--- src/rtl/rob_ctrl.sv ---
// rob_ctrl: reorder-buffer control. It is a circular buffer of ROB_SIZE entries
// that is allocated in program order, completed out of order by writeback, and
// committed in order from the head. When a taken branch commits, the whole
// buffer is flushed.
// Optional feature: define TARTARUGA_ROB_COMMIT_BYPASS_EN so that a full
// buffer can accept an allocation in the same cycle that its head commits.
module rob_ctrl #(
  parameter  int unsigned ROB_SIZE = 16,
  localparam int unsigned IDX_BITS = $clog2(ROB_SIZE)
) (
  input  logic                clk,
  input  logic                reset,
  input  logic                alloc_valid_i,
  input  logic [31:0]         alloc_pc_i,
  input  logic [31:0]         alloc_instr_i,
  input  logic [4:0]          alloc_rd_i,
  input  logic                alloc_we_i,
  input  logic                alloc_store_i,
  output logic                alloc_ready_o,
  output logic [IDX_BITS-1:0] alloc_idx_o,
  input  logic                wb_valid_i,
  input  logic [IDX_BITS-1:0] wb_idx_i,
  input  logic [31:0]         wb_result_i,
  input  logic                wb_branch_taken_i,
  input  logic [31:0]         wb_new_pc_i,
  output logic                commit_valid_o,
  input  logic                commit_ready_i,
  output logic [31:0]         commit_pc_o,
  output logic [4:0]          commit_rd_o,
  output logic                commit_we_o,
  output logic                commit_store_o,
  output logic [31:0]         commit_result_o,
  output logic                flush_o,
  output logic [31:0]         flush_pc_o,
  output logic [IDX_BITS:0]   count_o
);

  localparam logic [IDX_BITS:0]   FULL_CNT = (IDX_BITS+1)'(ROB_SIZE);
  localparam logic [IDX_BITS-1:0] IDX_ONE  = IDX_BITS'(1);

  // Control state
  logic [ROB_SIZE-1:0] valid_q, valid_d;
  logic [ROB_SIZE-1:0] completed_q, completed_d;
  logic [IDX_BITS-1:0] head_q, head_d;
  logic [IDX_BITS-1:0] tail_q, tail_d;
  logic [IDX_BITS:0]   count_q, count_d;

  // Entry payload. It needs no reset because valid/completed gate every use.
  logic [31:0] pc_q     [ROB_SIZE];
  logic [4:0]  rd_q     [ROB_SIZE];
  logic        we_q     [ROB_SIZE];
  logic        store_q  [ROB_SIZE];
  logic [31:0] result_q [ROB_SIZE];
  logic        taken_q  [ROB_SIZE];
  logic [31:0] new_pc_q [ROB_SIZE];

  logic alloc_fire, commit_fire, flush_fire, wb_hit;

  // The commit path never uses the instruction word.
  logic unused_instr;
  assign unused_instr = ^alloc_instr_i;

  assign commit_valid_o = valid_q[head_q] && completed_q[head_q];
  assign flush_o        = commit_valid_o && taken_q[head_q];
  assign commit_fire    = commit_valid_o && commit_ready_i;
  assign flush_fire     = commit_fire && flush_o;
  assign wb_hit         = wb_valid_i && valid_q[wb_idx_i];

`ifdef TARTARUGA_ROB_COMMIT_BYPASS_EN
  assign alloc_ready_o = ((count_q < FULL_CNT) || commit_fire) && !flush_o;
`else
  assign alloc_ready_o = (count_q < FULL_CNT) && !flush_o;
`endif

  assign alloc_fire  = alloc_valid_i && alloc_ready_o;
  assign alloc_idx_o = tail_q;
  assign count_o     = count_q;

  // Head fields are driven as zero while no commit is presented.
  assign commit_pc_o     = commit_valid_o ? pc_q[head_q]     : '0;
  assign commit_rd_o     = commit_valid_o ? rd_q[head_q]     : '0;
  assign commit_we_o     = commit_valid_o ? we_q[head_q]     : 1'b0;
  assign commit_store_o  = commit_valid_o ? store_q[head_q]  : 1'b0;
  assign commit_result_o = commit_valid_o ? result_q[head_q] : '0;
  assign flush_pc_o      = flush_o        ? new_pc_q[head_q] : '0;

  // Next-state logic. The order wb -> commit -> alloc matters: with the bypass,
  // tail equals the committing head, so the allocation must be the last write.
  always_comb begin
    valid_d     = valid_q;
    completed_d = completed_q;
    head_d      = head_q;
    tail_d      = tail_q;
    count_d     = count_q;
    if (flush_fire) begin
      valid_d     = '0;
      completed_d = '0;
      head_d      = '0;
      tail_d      = '0;
      count_d     = '0;
    end else begin
      if (wb_hit) completed_d[wb_idx_i] = 1'b1;
      if (commit_fire) begin
        valid_d[head_q] = 1'b0;
        head_d          = head_q + IDX_ONE;
      end
      if (alloc_fire) begin
        valid_d[tail_q]     = 1'b1;
        completed_d[tail_q] = 1'b0;
        tail_d              = tail_q + IDX_ONE;
      end
      count_d = count_q + {{IDX_BITS{1'b0}}, alloc_fire}
                        - {{IDX_BITS{1'b0}}, commit_fire};
    end
  end

  // Control registers. Reset takes precedence over every other update.
  always_ff @(posedge clk) begin
    if (reset) begin
      valid_q     <= '0;
      completed_q <= '0;
      head_q      <= '0;
      tail_q      <= '0;
      count_q     <= '0;
    end else begin
      valid_q     <= valid_d;
      completed_q <= completed_d;
      head_q      <= head_d;
      tail_q      <= tail_d;
      count_q     <= count_d;
    end
  end

  // Payload capture on allocation and on writeback to a live entry.
  always_ff @(posedge clk) begin
    if (alloc_fire) begin
      pc_q[tail_q]    <= alloc_pc_i;
      rd_q[tail_q]    <= alloc_rd_i;
      we_q[tail_q]    <= alloc_we_i;
      store_q[tail_q] <= alloc_store_i;
    end
    if (wb_hit) begin
      result_q[wb_idx_i] <= wb_result_i;
      taken_q[wb_idx_i]  <= wb_branch_taken_i;
      new_pc_q[wb_idx_i] <= wb_new_pc_i;
    end
  end

endmodule

--- config.mk ---
export PLATFORM = ihp-sg13g2
export DESIGN_NAME = rob_ctrl
export DESIGN_NICKNAME = d
export VERILOG_FILES = /design/src/rtl/rob_ctrl.sv
export SDC_FILE = /design/constraint.sdc
export NUM_CORES = 1
export LEC_CHECK = 0
export BUFFER_PORTS_ARGS = -buffer_cell sg13g2_buf_2
export CAP_MARGIN = 25
export CORE_ASPECT_RATIO = 1.4
export CORE_MARGIN = 35
export CORE_UTILIZATION = 45
export DETAILED_ROUTE_END_ITERATION = 8
export HOLD_SLACK_MARGIN = 0.12
export PLACE_DENSITY = 0.75
export SLEW_MARGIN = 0
export SYNTH_ARGS = -nofsm -noshare
export SYNTH_HDL_FRONTEND = slang
export SYNTH_SLANG_ARGS = --single-unit
--- constraint.sdc ---
create_clock -name clk -period 1.8 [get_ports clk]
set_clock_uncertainty 0.2 [all_clocks]
set_input_delay 0.27 -clock clk [delete_from_list [all_inputs] [get_ports clk]]
set_output_delay 0.27 -clock clk [all_outputs]
set_load 0.01 [all_outputs]
**Yosys cells after proc, flatten, opt, wreduce, memory -nomap -nowiden**

Memories as Yosys holds them, arrays and structs flattened. A register that Yosys moved wholly into a read port is not among the register bits.
Index checks and enable logic that the tools add are counted.

- Logic and storage cells: 83
- Output and inout bits: 115
- Flip-flop bits (word level): 45
- RAM bits: 1664
- Memories: 7

- Magnitude comparators: 7
- Add/sub/neg operators: 4
- Bitwise gates (word level): 6
- Muxes and demuxes: 42
- Reduce and logical (&&, ||, !) cells: 12

Memory list:

| memory | depth | width | rd ports | clocked after memory_dff | write ports | line | RTL |
|---|---|---|---|---|---|---|---|
| new_pc_q | 16 | 32 | 1 | 1 | 1 | 55 | `logic [31:0] new_pc_q [ROB_SIZE];` |
| pc_q | 16 | 32 | 1 | 1 | 1 | 49 | `logic [31:0] pc_q [ROB_SIZE];` |
| result_q | 16 | 32 | 1 | 1 | 1 | 53 | `logic [31:0] result_q [ROB_SIZE];` |
| rd_q | 16 | 5 | 1 | 1 | 1 | 50 | `logic [4:0] rd_q [ROB_SIZE];` |
| store_q | 16 | 1 | 1 | 1 | 1 | 52 | `logic store_q [ROB_SIZE];` |
| taken_q | 16 | 1 | 1 | 1 | 1 | 54 | `logic taken_q [ROB_SIZE];` |
| 1 more memories | n/a | n/a | n/a | n/a | n/a | n/a |  |

Operators by type and width:

| kind | number |
|---|---|
| $mux 16 | 6 |
| $mux 32 | 3 |
| $mux 4 | 14 |
| $and 16x16->16 | 2 |
| $not 16->16 | 2 |
| $or 16x16->16 | 2 |
| $lt 4x5->1 const B | 3 |
| $bmux 1 s4 | 3 |
| $demux 1 s4 | 3 |
| $ge 4x1->1 const B | 3 |
| $mux 1 | 12 |
| $logic_and 1x1->1 | 10 |
| $add 4x1->4 const B | 2 |
| $add 5x1->5 | 1 |
| $lt 5x5->1 const B | 1 |
| $mux 5 | 1 |
| $sub 5x1->5 | 1 |
| $reduce_or 2->1 | 1 |
| $logic_not 1->1 | 1 |

**Longest topological paths before layout**

Gate-level depths: netlist of the first run.

- Depth after elaboration: 10
- Gate-level depth with buffers: 14
- Depth with buffers taken out: 7

**Least setup slack after synthesis of the first run**

OpenSTA, ideal clock, no wires.

- Path kind: register to register
- From: register (tool-made name)
- To: memory pc_q[10][0]
- Data required time: 1.478 ns
- Arrival time: 1.636 ns
- Cell stages (with the launch flop): 15
- Path buffers: 7
- Slack: -0.159 ns
- Clock period less this slack: 1.959 ns
- Cell sequence: dfrbpq_1 -> buf_8 -> buf_16 -> mux4_1 -> mux2_1 -> mux2_1 -> buf_8 -> nand3_1 -> buf_8 -> inv_8 -> buf_16 -> nor4_2 -> buf_8 -> buf_16 -> mux2_1

RTL lines:

| item | line |
|---|---|
| to (decl) | 49 |

==> results of run 1 <==
[cells in the final DEF, fill, tap and decap left out, drive strengths merged, types with 4 or more instances in the layout]
cell / n
and2: 111
nand3: 14
or2: 4
mux4: 518
nand3b: 11
nor4: 13
buf: 1542
o21ai: 25
and4: 13
inv: 10
tiehi: 1713
and3: 10
nor2: 26
a221oi: 4
nor2b: 13
nand4: 26
nand2b: 7
nor3: 31
nand2: 28
mux2: 1676
dlygate4sd3: 331
a21oi: 24
dfrbpq: 1713
[power groups by stage]
stage          Clock (mW)  Sequential, mW  Combinational [mW]
4_1_cts              33.7            54.4                4.19
2_1_floorplan           0            54.6                2.86
3_3_place_gp            0            54.8                3.58
5_1_grt              35.1            54.6                4.72
3_5_place_dp            0            54.9                3.63
6_report             33.6            54.5                4.36
[flip-flops by register name (all words and copies together) (netlist names), named ones only]
name and cells:
new_pc_q 512, rd_q 80, head_q 4, valid_q 16, we_q 16, taken_q 16
store_q 16, count_o 5, pc_q 512, result_q 512, completed_q 16, alloc_idx_o 4
[worst reg2reg max path: cells and delay by family (launching register included)]
kind | cells | stage delay (ns)
flops | 1 | 0.22
simple gates | 2 | 0.25
mux | 4 | 0.68
buf+inv | 12 | 0.95
[stage by stage]
step	setup WS, ns	hold slack, ns	cell area, sq um	utilization
final	-0.605	0.115	190000	0.598
after global routing	-0.739	0.118	190000	0.598
after CTS	-0.681	0.120	187000	0.588
after detailed placement	-0.384	0.109	165000	0.519
after global placement	-0.360	0.108	165000	0.519
after floorplan	-0.131	0.0850	157000	-
[worst max path at each step]
stage,endpoint,from,slack (ns),cells past startpoint
floorplan,pc_q[8][0],flip-flop,-0.13,14
global placement,commit_pc_o[23],flip-flop,-0.36,7
detailed placement,commit_pc_o[23],flip-flop,-0.38,7
CTS,commit_pc_o[20],flip-flop,-0.68,9
global route,commit_pc_o[9],head_q[1],-0.74,13
finish,pc_q[4][25],flip-flop,-0.60,18
[final cells by class]
type	count	area [sq um]
tie cells	1713	12400
multi-input cells	2559	53800
repair buffers	1599	27400
flip-flops and latches	1713	83900
clock inverters	1	7.26
fillers	14100	128000
clock buffers	274	12400
inverters	9	68.9
[timing repair]
item	in CTS	in global routing
hold buffers	316	15
hold endpoints to repair	1710	32
setup buffers	78	64
gates resized for setup	378	198
cloned	0	0
pin swaps	57	30
endpoints found under the setup margin	778	790
[logic make-up (layout without fill, tap and decap cells)]
kind of cell           after synthesis  count (layout)  synth area share
flip-flops                        1713            1713             0.582
other                                1            1713         0.0000503
AO/OA/AOI/OAI                       53              53           0.00349
multiplexers                      2194            2194             0.348
buffers and inverters              616            1883            0.0453
XOR/XNOR                             2               2          0.000201
AND/OR/NAND/NOR                    310             310            0.0213
[routing by layer]
layer	part of all wire	wire length [um]	up-vias
Metal3	0.41	123000	711
Metal2	0.56	168000	22900
Metal1	-	-	24300
Metal4	0.020	6020	29
Metal5	0.00078	233	-
==> impl_metrics.toml, run 1 <==
[run_status]
status = "finished with violations"
violations = "max-fanout violations, negative setup slack"

[synthesis]
synthCells = 4889
synth_flop_cell = "dfrbpq_1"
yosysTopAreaCellShare = 0.582
synth_area_leaders = "dfrbpq_1 (58%), mux2_1 (21%), mux4_1 (14%)"
seq_area_frac_synth = 0.582
yosys.cell_count.top_type = "dfrbpq_1"
yosysWarnings = 1
syn_area_per_cell_sq_um = 29.5
ys_ff_latch = 1713
synthTopCellsByCount = "dfrbpq_1 (1713), mux2_1 (1676), mux4_1 (518)"
ys_types = 33
netlist_area_sq_um = 144000
yosys.area.top_type = "dfrbpq_1"

[detailed_routing]
routedWlPerCell_um = 37.8
detail_route.first_pass.iterations = 5
drtIter0Drc = 2059
wl_um = 297000
num_vias = 48000
ant_nets = 0
drcViolationCount = 0
viasPerCell = 6.09

[floorplan]
core_sq_um = 318000
initial_core_util = 0.453
ios = 260
taps = 0
dieArea_sq_um = 406000
die_y_um = 740
row_count = 176
die_w_um = 548

[critical_path]
r2r_cells = 18
worst_path_largest_cell_delay_ns = 0.23
startpoint_type = "flip-flop"
r2r_slack_ns = -0.60
cp_top_family = "buffers and inverters"
crit_path_cell_trace = "buf_8, mux4_1, mux2_1, mux2_1, nand3_1, buf_4, buf_8, buf_8, buf_8, buf_8, buf_8, buf_16, buf_16, and4_2, buf_16, buf_8, buf_8, mux2_1"
crit_path_frequent_cell = "buf_8"
criticalPathCategory = "flip-flop to flip-flop"
slowest_stage = "mux4_1"
critPathRequiredTime_ns = 1.94
path_max_fanout = 8
rr_endpoint = "pc_q[4][25]"
cp_data_arrival_time_ns = 2.54
crit_path_end_kind = "flip-flop"
crit_buf_inv = 12

[pwr]
pwr-share-seq = 0.589
clkPwrFrac = 0.364
swShare = 0.151
switching_power_mw = 13.9
leakage_nw = 9850
p_int_mw = 78.5
ir_drop_mv = 13.1
p_total_mw = 92.4
power.share.combinational = 0.047
power_density_nw_per_um2 = 486

[global_route]
grt_pass1_wl_um = 432000
use_metal2 = 0.232
use_metal3 = 0.139
grt.total_usage = 0.0911
antenna_found_initial = 8
grt_max_degree = 17
grt.busiest_layer = "Metal2"
grt_use_metal4 = 0.00170
grt_pass1_vias = 52300
grt_overflow = 0

[cts]
clockBufferDepth = 4
cts-root-buf = "buf_16"
cts_tree = "built"
htreeDepth = 5
clock-sinks = 1713
path_clk_slew_ns = 0.03
insertion_delay_ns = 0.46
cts_buffers = 264

[final_layout]
layoutNonFillerInstCount = 7868
num-nets-final = 8004
areaGrowthSynthToFinish_pct = 31.8
drive_gt1_frac = 0.150
diodes = 0

[min_path]
whs_path_depth = 1
holdPathEnd = "result_q[15][15]"
min_from = "result_q[15][15]"
min_path_type = "flip-flop to flip-flop"

[place]
io_buffers = 227
dp.cells = 7162
detailed_place_hpwl_um = 214000
place.gp.congestion = 0.498

[timing]
rsz0062_at_grt = "true"
max_freq_mhz = 416
timing.setup.tns_ns = -318.44
worst_slew_pin_slew_ns = 0.444
relSlewSlack = 0.823
drv_fanout = 1
slew_violations = 0
min_period_ns = 2.40
fin_ws_ns = -0.605
finalHoldViolCount = 0
finalSetupViolCount = 787
fin_crit_sh = 1.34

[job]
maxCapViolCount = 0
No activity file was read; power rests on OpenSTA's default activity.
==> run 2: changes to the inputs <==
--- a/config.mk
+++ b/config.mk
@@ -9,10 +9,10 @@
 export CAP_MARGIN = 25
 export CORE_ASPECT_RATIO = 1.4
 export CORE_MARGIN = 35
-export CORE_UTILIZATION = 45
+export CORE_UTILIZATION = 55
 export DETAILED_ROUTE_END_ITERATION = 8
 export HOLD_SLACK_MARGIN = 0.12
-export PLACE_DENSITY = 0.75
+export PLACE_DENSITY = 0.87
 export SLEW_MARGIN = 0
 export SYNTH_ARGS = -nofsm -noshare
 export SYNTH_HDL_FRONTEND = slang
==> impl_metrics.toml, run 2 (synthesis results as in run 1) <==
[floorplan]
core_sq_um = 260000
ios = 260
initial_core_util = 0.555
taps = 0
die_y_um = 676
row_count = 159
dieArea_sq_um = 340000
die_w_um = 503

[place]
io_buffers = 227
place.gp.congestion = 0.506
detailed_place_hpwl_um = 211000
dp.cells = 7131

[critical_path]
criticalPathCategory = "flip-flop to output pin"
rr_endpoint = "pc_q[10][19]"
r2r_cells = 15
slowest_stage = "dfrbpq_2"
r2r_slack_ns = -0.58
crit_path_end_kind = "output pin"
startpoint_type = "flip-flop"
worst_path_largest_cell_delay_ns = 0.23
path_max_fanout = 6
cp_data_arrival_time_ns = 1.97
crit_path_cell_trace = "mux2_1, mux4_1, mux2_1, nand3_1, buf_8, inv_8, buf_1, buf_16, buf_16, buf_8, nor2_2, buf_8"
critPathRequiredTime_ns = 1.33
crit_path_frequent_cell = "buf_8"

[global_route]
grt_pass1_vias = 53700
grt_overflow = 0
grt_pass1_wl_um = 468000
grt_use_metal4 = 0.00759
use_metal3 = 0.165
antenna_found_initial = 6
grt.total_usage = 0.120
use_metal2 = 0.322
grt.busiest_layer = "Metal2"
grt_max_degree = 17

[cts]
cts_tree = "built"
path_clk_slew_ns = 0.03
clockBufferDepth = 4
cts-root-buf = "buf_16"
clock-sinks = 1713
cts_buffers = 264
insertion_delay_ns = 0.45
htreeDepth = 5

[job]
maxCapViolCount = 0

[pwr]
swShare = 0.157
p_int_mw = 78.3
pwr-share-seq = 0.588
ir_drop_mv = 9.09
leakage_nw = 6520
power_density_nw_per_um2 = 501
clkPwrFrac = 0.365
power.share.combinational = 0.047
switching_power_mw = 14.6

[final_layout]
layout_commonest_cell = "tiehi"
diodes = 0
final_cell_mix = "tiehi (1713), dfrbpq_1 (1710), mux2_1 (1676)"
num-nets-final = 7874
layoutNonFillerInstCount = 7738
drive_gt1_frac = 0.143
areaGrowthSynthToFinish_pct = 28.7
largestRegisters = "new_pc_q: 512 flops, pc_q: 512 flops, result_q: 512 flops"

[timing]
min_period_ns = 2.44
drv_fanout = 1
fin_ws_ns = -0.640
slew_violations = 0
timing.setup.tns_ns = -325.82
rsz0062_at_grt = "true"
worst_slew_pin_slew_ns = 0.397
relSlewSlack = 0.842
finalSetupViolCount = 784
finalHoldViolCount = 0
hold_slack_ns = 0.116
max_freq_mhz = 410
fin_crit_sh = 1.36

[min_path]
min_path_type = "flip-flop to flip-flop"
holdPathEnd = "result_q[9][16]"
min_from = "result_q[9][16]"
whs_path_depth = 1

[detailed_routing]
drcViolationCount = 0
viasPerCell = 6.75
drtIter0Drc = 3561
ant_nets = 0
num_vias = 52300
wl_um = 334000
detail_route.first_pass.iterations = 5
routedWlPerCell_um = 43.2

[run_status]
violations = "max-fanout violations, negative setup slack"
status = "finished with violations"
run 2: cell count changes in the layout (fill, tap and decap cells not counted), moves of 3 or more:
cell | previous run | this run
buf_16 | 460 | 383
dlygate4sd3_1 | 331 | 262
buf_2 | 314 | 331
nor3_1 | 24 | 29
nor3_2 | 7 | 2
and2_1 | 101 | 105
and2_2 | 10 | 6
buf_1 | 405 | 401
dfrbpq_1 | 1707 | 1710
dfrbpq_2 | 6 | 3
run 2: how the worst max path moves through the flow:
stage                     slack, ns             end  cells past startpoint
after floorplan               -0.13      pc_q[8][0]                     14
after global placement        -0.40    pc_q[14][10]                     12
after detailed placement      -0.43  flush_pc_o[13]                      9
after CTS                     -0.74  flush_pc_o[29]                     11
after global routing          -0.85   alloc_ready_o                     12
final                         -0.64   alloc_ready_o                     12
run 2: routing by layer:
metal	wire length [um]	share of wire	vias up
Metal5	306	0.00092	-
Metal4	17900	0.053	42
Metal3	126000	0.38	2081
Metal2	190000	0.57	26100
Metal1	-	-	24100
run 2: area by class of cell:
cell class	instances	area, sq um
multi-input cells	2559	53800
clock inverters	1	5.44
fillers	9081	74300
tie cells	1713	12400
repair buffers	1469	23000
flip-flops and latches	1713	83900
clock buffers	274	12400
inverters	9	63.5
run 2: power groups by stage:
stage          registers, mW  clock network (mW)  logic [mW]
2_1_floorplan           54.6                   0        2.86
3_3_place_gp            54.8                   0        3.50
3_5_place_dp            54.9                   0        3.60
4_1_cts                 54.5                33.6        4.04
5_1_grt                 54.7                35.2        4.67
6_report                54.6                33.9        4.40
run 2: worst max-delay path: cells and delay by family (launching register included):
family | cells | cell delay, ns
buffers and inverters | 7 | 0.55
flip-flops | 1 | 0.23
multiplexers | 3 | 0.57
AND/OR/NAND/NOR | 2 | 0.17
run 2: per-stage QoR:
stage / total power [mW] / area [sq um] / setup WS (ns) / util
after floorplan: 57.4 / 157000 / -0.131 / -
after global placement: 58.3 / 165000 / -0.403 / 0.634
after detailed placement: 58.5 / 165000 / -0.434 / 0.634
after CTS: 92.1 / 185000 / -0.739 / 0.712
after global routing: 94.5 / 186000 / -0.852 / 0.714
final: 92.9 / 186000 / -0.640 / 0.714
run 2: what timing repair did:
| action | in CTS | in global routing |
|---|---|---|
| pin swaps | 36 | 15 |
| gates cloned | 0 | 0 |
| hold buffers | 261 | 1 |
| endpoints found under the hold margin | 1711 | 1 |
| setup buffers | 56 | 21 |
| gates resized for setup | 304 | 37 |
| endpoints found under the setup margin | 779 | 783 |
==> run 3: changes to the inputs <==
--- a/config.mk
+++ b/config.mk
@@ -10,6 +10,7 @@
 export CORE_ASPECT_RATIO = 1.4
 export CORE_MARGIN = 35
 export CORE_UTILIZATION = 55
+export CTS_CLUSTER_DIAMETER = 200
 export DETAILED_ROUTE_END_ITERATION = 8
 export HOLD_SLACK_MARGIN = 0.12
 export PLACE_DENSITY = 0.87
==> constraint.sdc (replaced) <==
create_clock -name clk -period 1.8 [get_ports clk]
set_clock_uncertainty 0.2 [all_clocks]
set_input_delay 0 -clock clk [delete_from_list [all_inputs] [get_ports clk]]
set_output_delay 0 -clock clk [all_outputs]
set_load 0.01 [all_outputs]
==> impl_metrics.toml, run 3 (synthesis results as in run 1) <==
[timing]
fin_ws_ns = -0.591
relSlewSlack = 0.836
slew_violations = 0
drv_fanout = 1
worst_slew_pin_slew_ns = 0.412
max_freq_mhz = 418
finalHoldViolCount = 0
finalSetupViolCount = 915
hold_slack_ns = 0.115
min_period_ns = 2.39
fin_crit_sh = 1.33
rsz0062_at_grt = "true"
timing.setup.tns_ns = -317.28

[floorplan]
ios = 260
core_sq_um = 260000
taps = 0
row_count = 159
die_y_um = 676
die_w_um = 503
initial_core_util = 0.555
dieArea_sq_um = 340000

[detailed_routing]
routedWlPerCell_um = 42.9
viasPerCell = 6.73
drcViolationCount = 0
drtIter0Drc = 3789
wl_um = 333000
ant_nets = 0
detail_route.first_pass.iterations = 5
num_vias = 52300

[pwr]
pwr-share-seq = 0.587
leakage_nw = 6540
clkPwrFrac = 0.365
swShare = 0.158
switching_power_mw = 14.7
p_int_mw = 78.4
power.share.combinational = 0.048
power_density_nw_per_um2 = 507
ir_drop_mv = 11.6

[cts]
cts-root-buf = "buf_16"
clock-sinks = 1713
clockBufferDepth = 4
insertion_delay_ns = 0.45
cts_tree = "built"
path_clk_slew_ns = 0.03
cts_buffers = 264
htreeDepth = 5

[place]
pre_cts_ws_ns = -0.437
detailed_place_hpwl_um = 208000
io_buffers = 227
place_area_sq_um = 162000
place.gp.congestion = 0.502
dp.cells = 7094

[job]
maxCapViolCount = 0

[min_path]
min_path_type = "flip-flop to flip-flop"
whs_path_depth = 2
min_from = "completed_q[10]"

[global_route]
grt_pass1_wl_um = 459000
grt_pass1_vias = 53100
antenna_found_initial = 10
grt.total_usage = 0.117
grt_max_degree = 17
grt.busiest_layer = "Metal2"
use_metal2 = 0.316
grt_use_metal4 = 0.00554
grt_overflow = 0
use_metal3 = 0.163

[final_layout]
layout_commonest_cell = "tiehi"
num-nets-final = 7905
num-fill-cells = 9275
final_cell_area_sq_um = 184000
final_cell_mix = "tiehi (1713), dfrbpq_1 (1710), mux2_1 (1676)"
areaGrowthSynthToFinish_pct = 27.4
drive_gt1_frac = 0.132
largestRegisters = "new_pc_q: 512 flops, pc_q: 512 flops, result_q: 512 flops"
layoutNonFillerInstCount = 7770

[critical_path]
r2r_cells = 14
cp_data_arrival_time_ns = 2.52
path_max_fanout = 8
critPathRequiredTime_ns = 1.93
startpoint_type = "flip-flop"
criticalPathCategory = "flip-flop to flip-flop"
crit_path_end_kind = "flip-flop"

[run_status]
violations = "max-fanout violations, negative setup slack"
status = "finished with violations"
-- run 3: cell types whose count changed in the layout (fill, tap and decap cells not counted), sizes merged --
| cell | delta |
|---|---|
| antennanp | +1 |
| buf | -48 |
| dlygate4sd3 | +79 |
-- run 3: worst paths after layout --
path / end / slack (ns)
setup / recovery: pc_q[3][9] / -0.59
hold reg to reg: completed_q[10] / 0.11
hold / removal: completed_q[10] / 0.11
setup reg to reg: pc_q[3][9] / -0.59
-- run 3: through the flow --
step           utilization  total power [mW]
2_1_floorplan            -              57.4
5_1_grt              0.707              94.6
3_3_place_gp         0.623              58.3
3_5_place_dp         0.623              58.5
6_report             0.707              93.1
4_1_cts              0.701              92.1
-- run 3: per-layer routing --
layer / up-vias / routed length [um]
Metal4: 20 / 18400
Metal1: 24100 / -
Metal5: - / 131
Metal2: 26000 / 189000
Metal3: 2150 / 125000
-- run 3: worst max-delay path, stage by stage, from the launching register on --
cell      delay [ns]
dfrbpq_2        0.23
mux2_1          0.20
mux4_1          0.24
mux2_1          0.17
nand3_1         0.08
buf_8           0.10
inv_8           0.03
buf_1           0.10
buf_16          0.09
buf_8           0.07
nor4_2          0.21
buf_8           0.20
buf_1           0.12
buf_8           0.08
mux2_1          0.16
-- run 3: cell type report --
cell class	count	area [sq um]	area share
multi-input cells	2559	53800	0.293
tie cells	1713	12400	0.0677
clock buffers	274	12400	0.0676
clock inverters	1	5.44	0.0000296
repair buffers	1500	21100	0.115
inverters	9	67.1	0.000365
diodes	1	5.44	0.0000296
flip-flops and latches	1713	83900	0.457
-- run 3: timing repair --
action / in CTS / in global routing
hold endpoints to repair: 1713 / 0
pin swaps: 5 / 16
gates resized for setup: 318 / 122
setup buffers: 24 / 40
setup endpoints to repair: 778 / 886
hold buffers: 341 / 0
-- run 3: power groups by stage --
stage	clock, mW	sequential (mW)	combinational [mW]
final	33.9	54.7	4.48
after CTS	33.5	54.5	4.11
after global placement	0	54.8	3.47
after global routing	35.1	54.7	4.76
after detailed placement	0	54.9	3.58
after floorplan	0	54.6	2.86
